<file path="config.mk">
export PLATFORM = ihp-sg13g2
export DESIGN_NAME = branch_issue_queue
export DESIGN_NICKNAME = d
export VERILOG_FILES = /design/src/rtl/branch_issue_queue.sv
export SDC_FILE = /design/constraint.sdc
export NUM_CORES = 2
export LEC_CHECK = 0
export CORE_UTILIZATION = 45
export DETAILED_ROUTE_END_ITERATION = 6
export DONT_BUFFER_PORTS = 1
export PLACE_DENSITY_LB_ADDON = 0.2
export SLEW_MARGIN = 0
export SYNTH_ARGS = -nofsm -noshare
export SYNTH_HDL_FRONTEND = slang
export SYNTH_SLANG_ARGS = --single-unit
</file>
<file path="constraint.sdc">
create_clock -name clk_i -period 6.2 [get_ports clk_i]
set_input_delay 0.62 -clock clk_i [delete_from_list [all_inputs] [get_ports clk_i]]
set_output_delay 0.62 -clock clk_i [all_outputs]
set_load 0.02 [all_outputs]
</file>
<file path="src/rtl/branch_issue_queue.sv">
// Branch reservation station: age-ordered wakeup/select feeding one registered result slot.
// Define BRANCH_ISSUE_QUEUE_CDB_BYPASS_EN to capture a same-cycle CDB broadcast at allocation.
module branch_issue_queue #(
  parameter int DEPTH       = 8,
  parameter int XLEN        = 64,
  parameter int ROB_IDX_LEN = 6
) (
  input  logic                         clk_i,
  input  logic                         rst_n_i,
  input  logic                         flush_i,
  input  logic                         issue_valid_i,
  output logic                         issue_ready_o,
  input  logic [2:0]                   issue_type_i,
  input  logic                         issue_rs1_ready_i,
  input  logic [ROB_IDX_LEN-1:0]       issue_rs1_idx_i,
  input  logic [XLEN-1:0]              issue_rs1_value_i,
  input  logic                         issue_rs2_ready_i,
  input  logic [ROB_IDX_LEN-1:0]       issue_rs2_idx_i,
  input  logic [XLEN-1:0]              issue_rs2_value_i,
  input  logic [XLEN-1:0]              issue_imm_i,
  input  logic [ROB_IDX_LEN-1:0]       issue_dest_idx_i,
  input  logic [XLEN-1:0]              issue_pc_i,
  input  logic [XLEN-1:0]              issue_pred_target_i,
  input  logic                         issue_pred_taken_i,
  input  logic                         cdb_valid_i,
  input  logic [ROB_IDX_LEN-1:0]       cdb_idx_i,
  input  logic [XLEN-1:0]              cdb_value_i,
  output logic                         res_valid_o,
  input  logic                         res_ready_i,
  output logic [ROB_IDX_LEN-1:0]       res_idx_o,
  output logic [XLEN-1:0]              res_pc_o,
  output logic [XLEN-1:0]              res_target_o,
  output logic                         res_taken_o,
  output logic                         res_mispredict_o,
  output logic [$clog2(DEPTH+1)-1:0]   count_o
);
  localparam int IW = $clog2(DEPTH);
  localparam int CW = $clog2(DEPTH+1);

  // Handshakes: an issue is taken when issue_valid_i && issue_ready_o; a result is
  // consumed when res_valid_o && res_ready_i, and res_* hold while valid && !ready.
  logic [DEPTH-1:0]       valid_q, rs1_rdy_q, rs2_rdy_q, pred_taken_q;
  logic [2:0]             type_q     [DEPTH];
  logic [ROB_IDX_LEN-1:0] rs1_idx_q  [DEPTH];
  logic [ROB_IDX_LEN-1:0] rs2_idx_q  [DEPTH];
  logic [ROB_IDX_LEN-1:0] dest_q     [DEPTH];
  logic [XLEN-1:0]        rs1_val_q  [DEPTH];
  logic [XLEN-1:0]        rs2_val_q  [DEPTH];
  logic [XLEN-1:0]        imm_q      [DEPTH];
  logic [XLEN-1:0]        pc_q       [DEPTH];
  logic [XLEN-1:0]        pred_tgt_q [DEPTH];
  // older_q[i][j] set means entry j was accepted before entry i.
  logic [DEPTH-1:0]       older_q    [DEPTH];

  logic                   res_valid_q, res_taken_q, res_mispredict_q;
  logic [ROB_IDX_LEN-1:0] res_idx_q;
  logic [XLEN-1:0]        res_pc_q, res_target_q;

  logic [CW-1:0]          count;
  logic [DEPTH-1:0]       ready_vec;
  logic                   alloc_found, sel_found, do_alloc, do_sel, load_out, taken;
  logic [IW-1:0]          alloc_idx, sel_idx;
  logic                   new_rs1_rdy, new_rs2_rdy;
  logic [XLEN-1:0]        new_rs1_val, new_rs2_val, op_a, op_b, sel_pc, br_target;

  always_comb begin
    count = '0;
    for (int i = 0; i < DEPTH; i++) count = count + CW'(valid_q[i]);
  end

  assign count_o       = count;
  assign issue_ready_o = (count < CW'(DEPTH));
  assign do_alloc      = issue_valid_i && issue_ready_o && !flush_i;
  assign ready_vec     = valid_q & rs1_rdy_q & rs2_rdy_q;
  assign load_out      = !res_valid_q || res_ready_i;
  assign do_sel        = load_out && sel_found;

  always_comb begin
    alloc_found = 1'b0;
    alloc_idx   = '0;
    for (int i = 0; i < DEPTH; i++) begin
      if (!alloc_found && !valid_q[i]) begin
        alloc_found = 1'b1;
        alloc_idx   = IW'(i);
      end
    end
  end

  // The oldest ready entry is the one with no older ready entry.
  always_comb begin
    sel_found = 1'b0;
    sel_idx   = '0;
    for (int i = 0; i < DEPTH; i++) begin
      if (!sel_found && ready_vec[i] && ((ready_vec & older_q[i]) == '0)) begin
        sel_found = 1'b1;
        sel_idx   = IW'(i);
      end
    end
  end

`ifdef BRANCH_ISSUE_QUEUE_CDB_BYPASS_EN
  logic rs1_hit, rs2_hit;
  assign rs1_hit     = cdb_valid_i && !issue_rs1_ready_i && (cdb_idx_i == issue_rs1_idx_i);
  assign rs2_hit     = cdb_valid_i && !issue_rs2_ready_i && (cdb_idx_i == issue_rs2_idx_i);
  assign new_rs1_rdy = issue_rs1_ready_i || rs1_hit;
  assign new_rs2_rdy = issue_rs2_ready_i || rs2_hit;
  assign new_rs1_val = rs1_hit ? cdb_value_i : issue_rs1_value_i;
  assign new_rs2_val = rs2_hit ? cdb_value_i : issue_rs2_value_i;
`else
  assign new_rs1_rdy = issue_rs1_ready_i;
  assign new_rs2_rdy = issue_rs2_ready_i;
  assign new_rs1_val = issue_rs1_value_i;
  assign new_rs2_val = issue_rs2_value_i;
`endif

  always_comb begin
    op_a      = rs1_val_q[sel_idx];
    op_b      = rs2_val_q[sel_idx];
    sel_pc    = pc_q[sel_idx];
    br_target = sel_pc + imm_q[sel_idx];
    case (type_q[sel_idx])
      3'd0:    taken = (op_a == op_b);
      3'd1:    taken = (op_a != op_b);
      3'd4:    taken = ($signed(op_a) < $signed(op_b));
      3'd5:    taken = !($signed(op_a) < $signed(op_b));
      3'd6:    taken = (op_a < op_b);
      3'd7:    taken = !(op_a < op_b);
      default: taken = 1'b0;
    endcase
  end

  always_ff @(posedge clk_i) begin
    if (!rst_n_i || flush_i) begin
      valid_q <= '0;
    end else begin
      for (int i = 0; i < DEPTH; i++) begin
        if (do_alloc && (alloc_idx == IW'(i))) begin
          valid_q[i]      <= 1'b1;
          type_q[i]       <= issue_type_i;
          rs1_rdy_q[i]    <= new_rs1_rdy;
          rs1_idx_q[i]    <= issue_rs1_idx_i;
          rs1_val_q[i]    <= new_rs1_val;
          rs2_rdy_q[i]    <= new_rs2_rdy;
          rs2_idx_q[i]    <= issue_rs2_idx_i;
          rs2_val_q[i]    <= new_rs2_val;
          imm_q[i]        <= issue_imm_i;
          dest_q[i]       <= issue_dest_idx_i;
          pc_q[i]         <= issue_pc_i;
          pred_tgt_q[i]   <= issue_pred_target_i;
          pred_taken_q[i] <= issue_pred_taken_i;
          older_q[i]      <= valid_q;
        end else begin
          if (do_sel && (sel_idx == IW'(i))) valid_q[i] <= 1'b0;
          if (cdb_valid_i && valid_q[i] && !rs1_rdy_q[i] && (rs1_idx_q[i] == cdb_idx_i)) begin
            rs1_rdy_q[i] <= 1'b1;
            rs1_val_q[i] <= cdb_value_i;
          end
          if (cdb_valid_i && valid_q[i] && !rs2_rdy_q[i] && (rs2_idx_q[i] == cdb_idx_i)) begin
            rs2_rdy_q[i] <= 1'b1;
            rs2_val_q[i] <= cdb_value_i;
          end
          // A new arrival is younger than everyone; this also clears stale bits from the slot's previous owner.
          if (do_alloc) older_q[i][alloc_idx] <= 1'b0;
        end
      end
    end
  end

  always_ff @(posedge clk_i) begin
    if (!rst_n_i || flush_i) begin
      res_valid_q      <= 1'b0;
      res_idx_q        <= '0;
      res_pc_q         <= '0;
      res_target_q     <= '0;
      res_taken_q      <= 1'b0;
      res_mispredict_q <= 1'b0;
    end else if (load_out) begin
      res_valid_q <= sel_found;
      if (sel_found) begin
        res_idx_q        <= dest_q[sel_idx];
        res_pc_q         <= sel_pc;
        res_target_q     <= taken ? br_target : sel_pc + XLEN'(4);
        res_taken_q      <= taken;
        res_mispredict_q <= (taken != pred_taken_q[sel_idx]) ||
                            (taken && (br_target != pred_tgt_q[sel_idx]));
      end
    end
  end

  assign res_valid_o      = res_valid_q;
  assign res_idx_o        = res_idx_q;
  assign res_pc_o         = res_pc_q;
  assign res_target_o     = res_target_q;
  assign res_taken_o      = res_taken_q;
  assign res_mispredict_o = res_mispredict_q;
endmodule

</file>
* Word-level counts from Yosys, hierarchy flattened
Memory sizes are Yosys's and may differ from the RTL's. A register that Yosys moved wholly into a read port is not among the register bits. Cells that the tools add are included. Widths: inputs -> output; s select.
Word-level totals: register bits 163, bits in writable memories 2792, input bits 420, output and inout bits 142, word-level logic and storage cells 851, memories kept 10
Memories:
- imm_q | words 8, width 64, rd ports 1, clocked after Yosys merged registers in 0, write ports 1, line 49 | logic [XLEN-1:0] imm_q [DEPTH];
- pc_q | words 8, width 64, rd ports 1, clocked after Yosys merged registers in 0, write ports 1, line 50 | logic [XLEN-1:0] pc_q [DEPTH];
- pred_tgt_q | words 8, width 64, rd ports 1, clocked after Yosys merged registers in 0, write ports 1, line 51 | logic [XLEN-1:0] pred_tgt_q [DEPTH];
- rs1_val_q | words 8, width 64, rd ports 1, clocked after Yosys merged registers in 0, write ports 8, line 47 | logic [XLEN-1:0] rs1_val_q [DEPTH];
- rs2_val_q | words 8, width 64, rd ports 1, clocked after Yosys merged registers in 0, write ports 8, line 48 | logic [XLEN-1:0] rs2_val_q [DEPTH];
- older_q | words 8, width 8, rd ports 8, clocked after Yosys merged registers in 0, write ports 8, line 53 | logic [DEPTH-1:0] older_q [DEPTH];
- 4 more memories
Operators by class: $add $sub $neg 9, $lt $le $gt $ge 6, equality and inequality tests 39, multiplexer cells 423, bitwise operators 91, reduce and logical (&&, ||, !) cells 236
Operator list (number):
- $mux 64 | 38
- $reduce_or 64->1 | 21
- $mux 1 | 285
- $mux 3 | 68
- $lt 64x64->1 | 2
- $ne 64x64->1 | 2
- $mux 6 | 21
- $reduce_or 6->1 | 21
- $eq 6x6->1 | 16
- $logic_and 1x1->1 | 83
- $and 8x8->8 | 10
- $or 1x1->1 | 80
- $add 64x3->64 const B | 1
- $add 64x64->64 | 1
- $eq 64x64->1 | 1
- $logic_not 8->1 | 8
- $mux 8 | 8
- $reduce_and 2->1 | 25
- $reduce_bool 2->1 | 24
- $logic_not 1->1 | 41
- $eq 3x3->1 const B | 12
- $reduce_or 3->1 | 7
- $add 4x1->4 | 4
- $eq 3x2->1 const B | 4
- other kinds (14) | 21

* Logic depth before layout (Yosys ltp)
An unclocked memory read counts as a cell.
depth in word-level cells 40, gate-level depth with buffers 40, depth with buffers taken out 24

* Least setup slack after synthesis
No wires, ideal clock.
path type flip-flop to flip-flop, start register valid_q[6], end register res_mispredict_q, in the netlist res_mispredict_o, setup time 0.126 ns, arrival 4.234 ns, data required time 6.074 ns, slack 1.840 ns, cell stages (with the launch flop) 38, path buffers 13, clock period less this slack 4.360 ns, cell sequence dfrbpq_1 buf_16 and3_2 buf_8 and3_2 nand4_1 buf_4 a221oi_1 buf_8 o21ai_1 buf_8 buf_16 buf_16 buf_16 buf_16 buf_16 buf_16 buf_16 (+2 left out) mux2_1 buf_8 xor2_1 xnor2_1 nor2_1 a221oi_1 nand4_1 nor4_2 nand4_1 nor4_2 nand4_1 or4_1 nor4_2 nand4_1 nor4_2 nand4_1 o21ai_1 nand3_1
Between the ends: word-level cells in the longest chain between the ends 40, elaborated cells between the ends (all ways) 82, those cells by class add/sub (1); order compare (2); eq/ne (9); mux (18); bitwise (10); reduce/logical (36); memory (6)
RTL lines:
- start: declaration | line 42 | logic [DEPTH-1:0] valid_q, rs1_rdy_q, rs2_rdy_q, pred_taken_q;
- start signal: assignment | line 134 | valid_q <= '0;
- start signal: indexed assignment | line 138 | valid_q[i] <= 1'b1;
- start signal: indexed assignment | line 153 | if (do_sel && (sel_idx == IW'(i))) valid_q[i] <= 1'b0;
- $and 8x8->8 * (2 in a row) | line 74 | assign ready_vec = valid_q & rs1_rdy_q & rs2_rdy_q;
- parallel branches: the longest is 38 deep, another holds $and 8x8->8
- end signal: assignment | line 184 | res_mispredict_q <= (taken != pred_taken_q[sel_idx]) ||
- end: declaration | line 55 | logic res_valid_q, res_taken_q, res_mispredict_q;
Mark *: on every way between the ends. The select of a mux whose other input is x is not followed. A chain may end at the register's enable or synchronous reset.

* Worst setup path after layout
start register valid_q[3], end register res_target_q[22], in the netlist res_target_o[22]
Between the ends: word-level cells in the longest chain between the ends 39, elaborated cells between the ends (all ways) 77, those cells by class add/sub (2); order compare (2); eq/ne (7); mux (17); bitwise (10); reduce/logical (34); memory (5)
RTL lines:
- $and 8x8->8 * (2 in a row) | line 74
- $and 8x8->8 | line 94 | if (!sel_found && ready_vec[i] && ((ready_vec & older_q[i]) == '0)) begin
- $logic_not 8->1 | line 94
- $logic_and 1x1->1 | line 94
- $mux 1 | line 94
- $logic_not 1->1 | line 94
- $logic_and 1x1->1 (2 in a row) | line 94
- $mux 1 | line 94
- (+20 left out)
- $logic_not 1->1 | line 94
- $logic_and 1x1->1 (2 in a row) | line 94
- $mux 3 | line 94
- $mem_v2 8x64, on equally long branches
- $lt 64x64->1, on equally long branches
- $logic_not 1->1, on equally long branches | line 127, 125
- $pmux 1 s6 | line 121 | case (type_q[sel_idx])
- $mux 64 | line 182 | res_target_q <= taken ? br_target : sel_pc + XLEN'(4);
- end signal: assignment | line 182
- end: declaration | line 57 | logic [XLEN-1:0] res_pc_q, res_target_q;
Mark *: on every way between the ends. The rest lies on a longest branch, timed or not.

==> flow_summary.toml <==
[status]
status = "complete, but fails checks"
violations = "max-fanout violations"

[synthesis]
syn_area_sq_mm = 0.299
synthXorXnorAreaFrac = 0.0216
synth_warnings = 1
synthCells = 17000
ys.flop_type = "dfrbpq_1"
synth.yosys.seq_area_share = 0.485
yosys_register_bits = 2961
muxShareOfSynthArea = 0.138
synth-simple-area-share = 0.134
synth_comb_area_leader = "multiplexers"
synth_compound_area_frac = 0.132
synth_cell_types = 39
syn_area_per_cell_sq_um = 17.5

[min_path]
hold_class = "input pin to flip-flop"

[floorplan]
fp.dieW_microns = 850
tapCellCount = 0
ios = 562
start_util = 0.451
rows = 215
die-height_microns = 850
coreArea_sq_mm = 0.662
die_area_sq_mm = 0.722

[timing]
fin_ws_ns = 0.204
hold_slack_ns = 0.198
slew_headroom = 0.0829
setup_viol = 0
max_slew.worst_pin.slew_ns = 2.30
fin_crit_sh = 0.967
period_needed_ns = 6.00
finalHoldViolations = 0
drv_fanout = 8
max_freq_mhz = 167
slew_viol_final = 0
skew_ns = 0.0225

[job]
maxCapViolCount = 0

[route]
drt_iter0_markers = 11300
firstDrtPassIters = 6
post-route-drc-count = 0
antenna_left = 0
drt-total-wl_microns = 927000
vias_per_cell = 6.77
avgRoutedWirePerCell_microns = 45.0
route.vias.total = 139000

[placement]
pre_cts_slack_ns = -0.452
placed_cells = 19700
dp_hpwl_microns = 725000
gp_congestion = 0.587
portBuffers = 0

[global_route]
grt_use_total = 0.155
grt_pass1_vias = 134000
overflow = 0
grt_pass1_wl_microns = 1240000
antenna_found_initial = 36
grt_max_degree = 17

[cells_and_area]
synthToLayoutAreaGrowth_pct = 13.3
fin_nets = 20900
fin_cells = 20600
utilization = 0.511
drive_gt1_frac = 0.0397
layout_common_cells = "dfrbpq_1, tiehi, nand2_1"

[power_and_ir_drop]
leakage_uw = 22.1
power_density_mw_per_mm2 = 148
vdd.ir_drop.worst_uv = 5620
power.total_uw = 49900

[clocking]
cts_max_level = 6
cts_buffers = 440
clk-insertion-delay-late_ns = 0.53
clockRootBuffer = "buf_16"
clk_path_buf_depth = 4
cts_tree = "done"
clk_pin_slew_worst_paths_ns = 0.03
clkSinkCount = 2961

[worst_setup_path]
slowest_delay_ns = 0.47
crit_type = "flip-flop to flip-flop"
worstPathBufferInverterCount = 7
critical_path_arrival_ns = 6.40
start_kind = "flip-flop"
r2r_slack_ns = 0.20
worstPathRequired_ns = 6.60
cp_max_fo = 8
slowest_stage = "buf_1"
cp_top_family = "simple AND/OR/NAND/NOR gates"
cp-end-kind = "flip-flop"
cpMostUsedCell = "buf_1"
layer usage:
metal,global-route usage,part of all wire,routed length [microns]
Metal5,0.00454,0.0089,8260
Metal4,0.0165,0.072,66600
Metal3,0.264,0.47,436000
Metal2,0.341,0.45,416000
registers in the layout, indices dropped and copies added (netlist names), 6 cells and up:
name,cells
imm_q,512
pc_q,512
pred_tgt_q,512
rs1_val_q,512
rs2_val_q,512
older_q,64
res_pc_o,64
res_target_o,64
dest_q,48
rs1_idx_q,48
rs2_idx_q,48
type_q,24
pred_taken_q,8
rs1_rdy_q,8
rs2_rdy_q,8
valid_q,8
res_idx_o,6
report_power, final:
group	switching (uW)	internal [uW]
Sequential	397	26900
Combinational	3700	2270
Clock	6050	10600
logic make-up (layout without fill, tap and decap cells):
family                 after synthesis  in the layout
AND/OR/NAND/NOR                   4848           4848
AO/OA/AOI/OAI                     3763           3763
buffers and inverters             2807           3311
other                                1           3046
XOR/XNOR                           444            444
flip-flops                        2961           2961
multiplexers                      2218           2218
through the flow:
stage / TNS [ns] / instance area (sq um)
floorplan: 0 / 320000
global placement: -9.72 / 312000
detailed placement: -12.62 / 312000
CTS: 0 / 334000
global route: -0.0426 / 338000
finish: 0 / 338000
synthesized netlist by cell type, drive strengths merged, types with 58 or more instances:
library cell	instances	area, sq um
xnor2	225	3270
a21o	230	2920
and3	134	1700
a22oi	1320	14300
o21ai	1146	10400
nor2b	58	530
xor2	219	3180
nand4	121	1320
nand2b	157	1420
and2	140	1270
or2	77	699
nor4	104	1350
nor3	226	2090
a21oi	689	6320
mux2	2166	39300
nand2	2706	19700
buf	2191	23100
nand3b	83	1050
dfrbpq	2961	145000
nor2	533	3890
a221oi	378	5490
inv	616	3350
nand3	396	3590
worst paths after layout:
check / depth (start not counted) / end / from
worst max-delay path: 29 / res_target_o[22]$_SDFFE_PP0P_ / valid_q[3]$_SDFFE_PP0P_
worst min-delay path: 2 / pc_q[6][24]$_DFFE_PP_ / issue_pc_i[24]
worst min register to register: 2 / rs2_val_q[5][15]$_DFFE_PP_ / rs2_val_q[5][15]$_DFFE_PP_
worst max register to register: 29 / res_target_o[22]$_SDFFE_PP0P_ / valid_q[3]$_SDFFE_PP0P_
timing repair:
item / 4_1_cts / 5_1_grt
pin swaps: 12 / 39
endpoints found under the hold margin: 293 / 391
resized for setup: 8 / 83
setup buffers: 10 / 45
setup endpoints to repair: 65 / 64
hold buffers: 114 / 181
area by class of cell:
cell class | count | area [sq um]
fill | 36900 | 324000
sequential | 2961 | 145000
multi-input combinational | 11300 | 128000
tie | 2961 | 21500
clock buffer | 454 | 20600
timing repair buffer | 2239 | 20000
inverter | 616 | 3350
antenna | 85 | 463
clock inverter | 2 | 14.5
(Power assumes the default switching activity.)
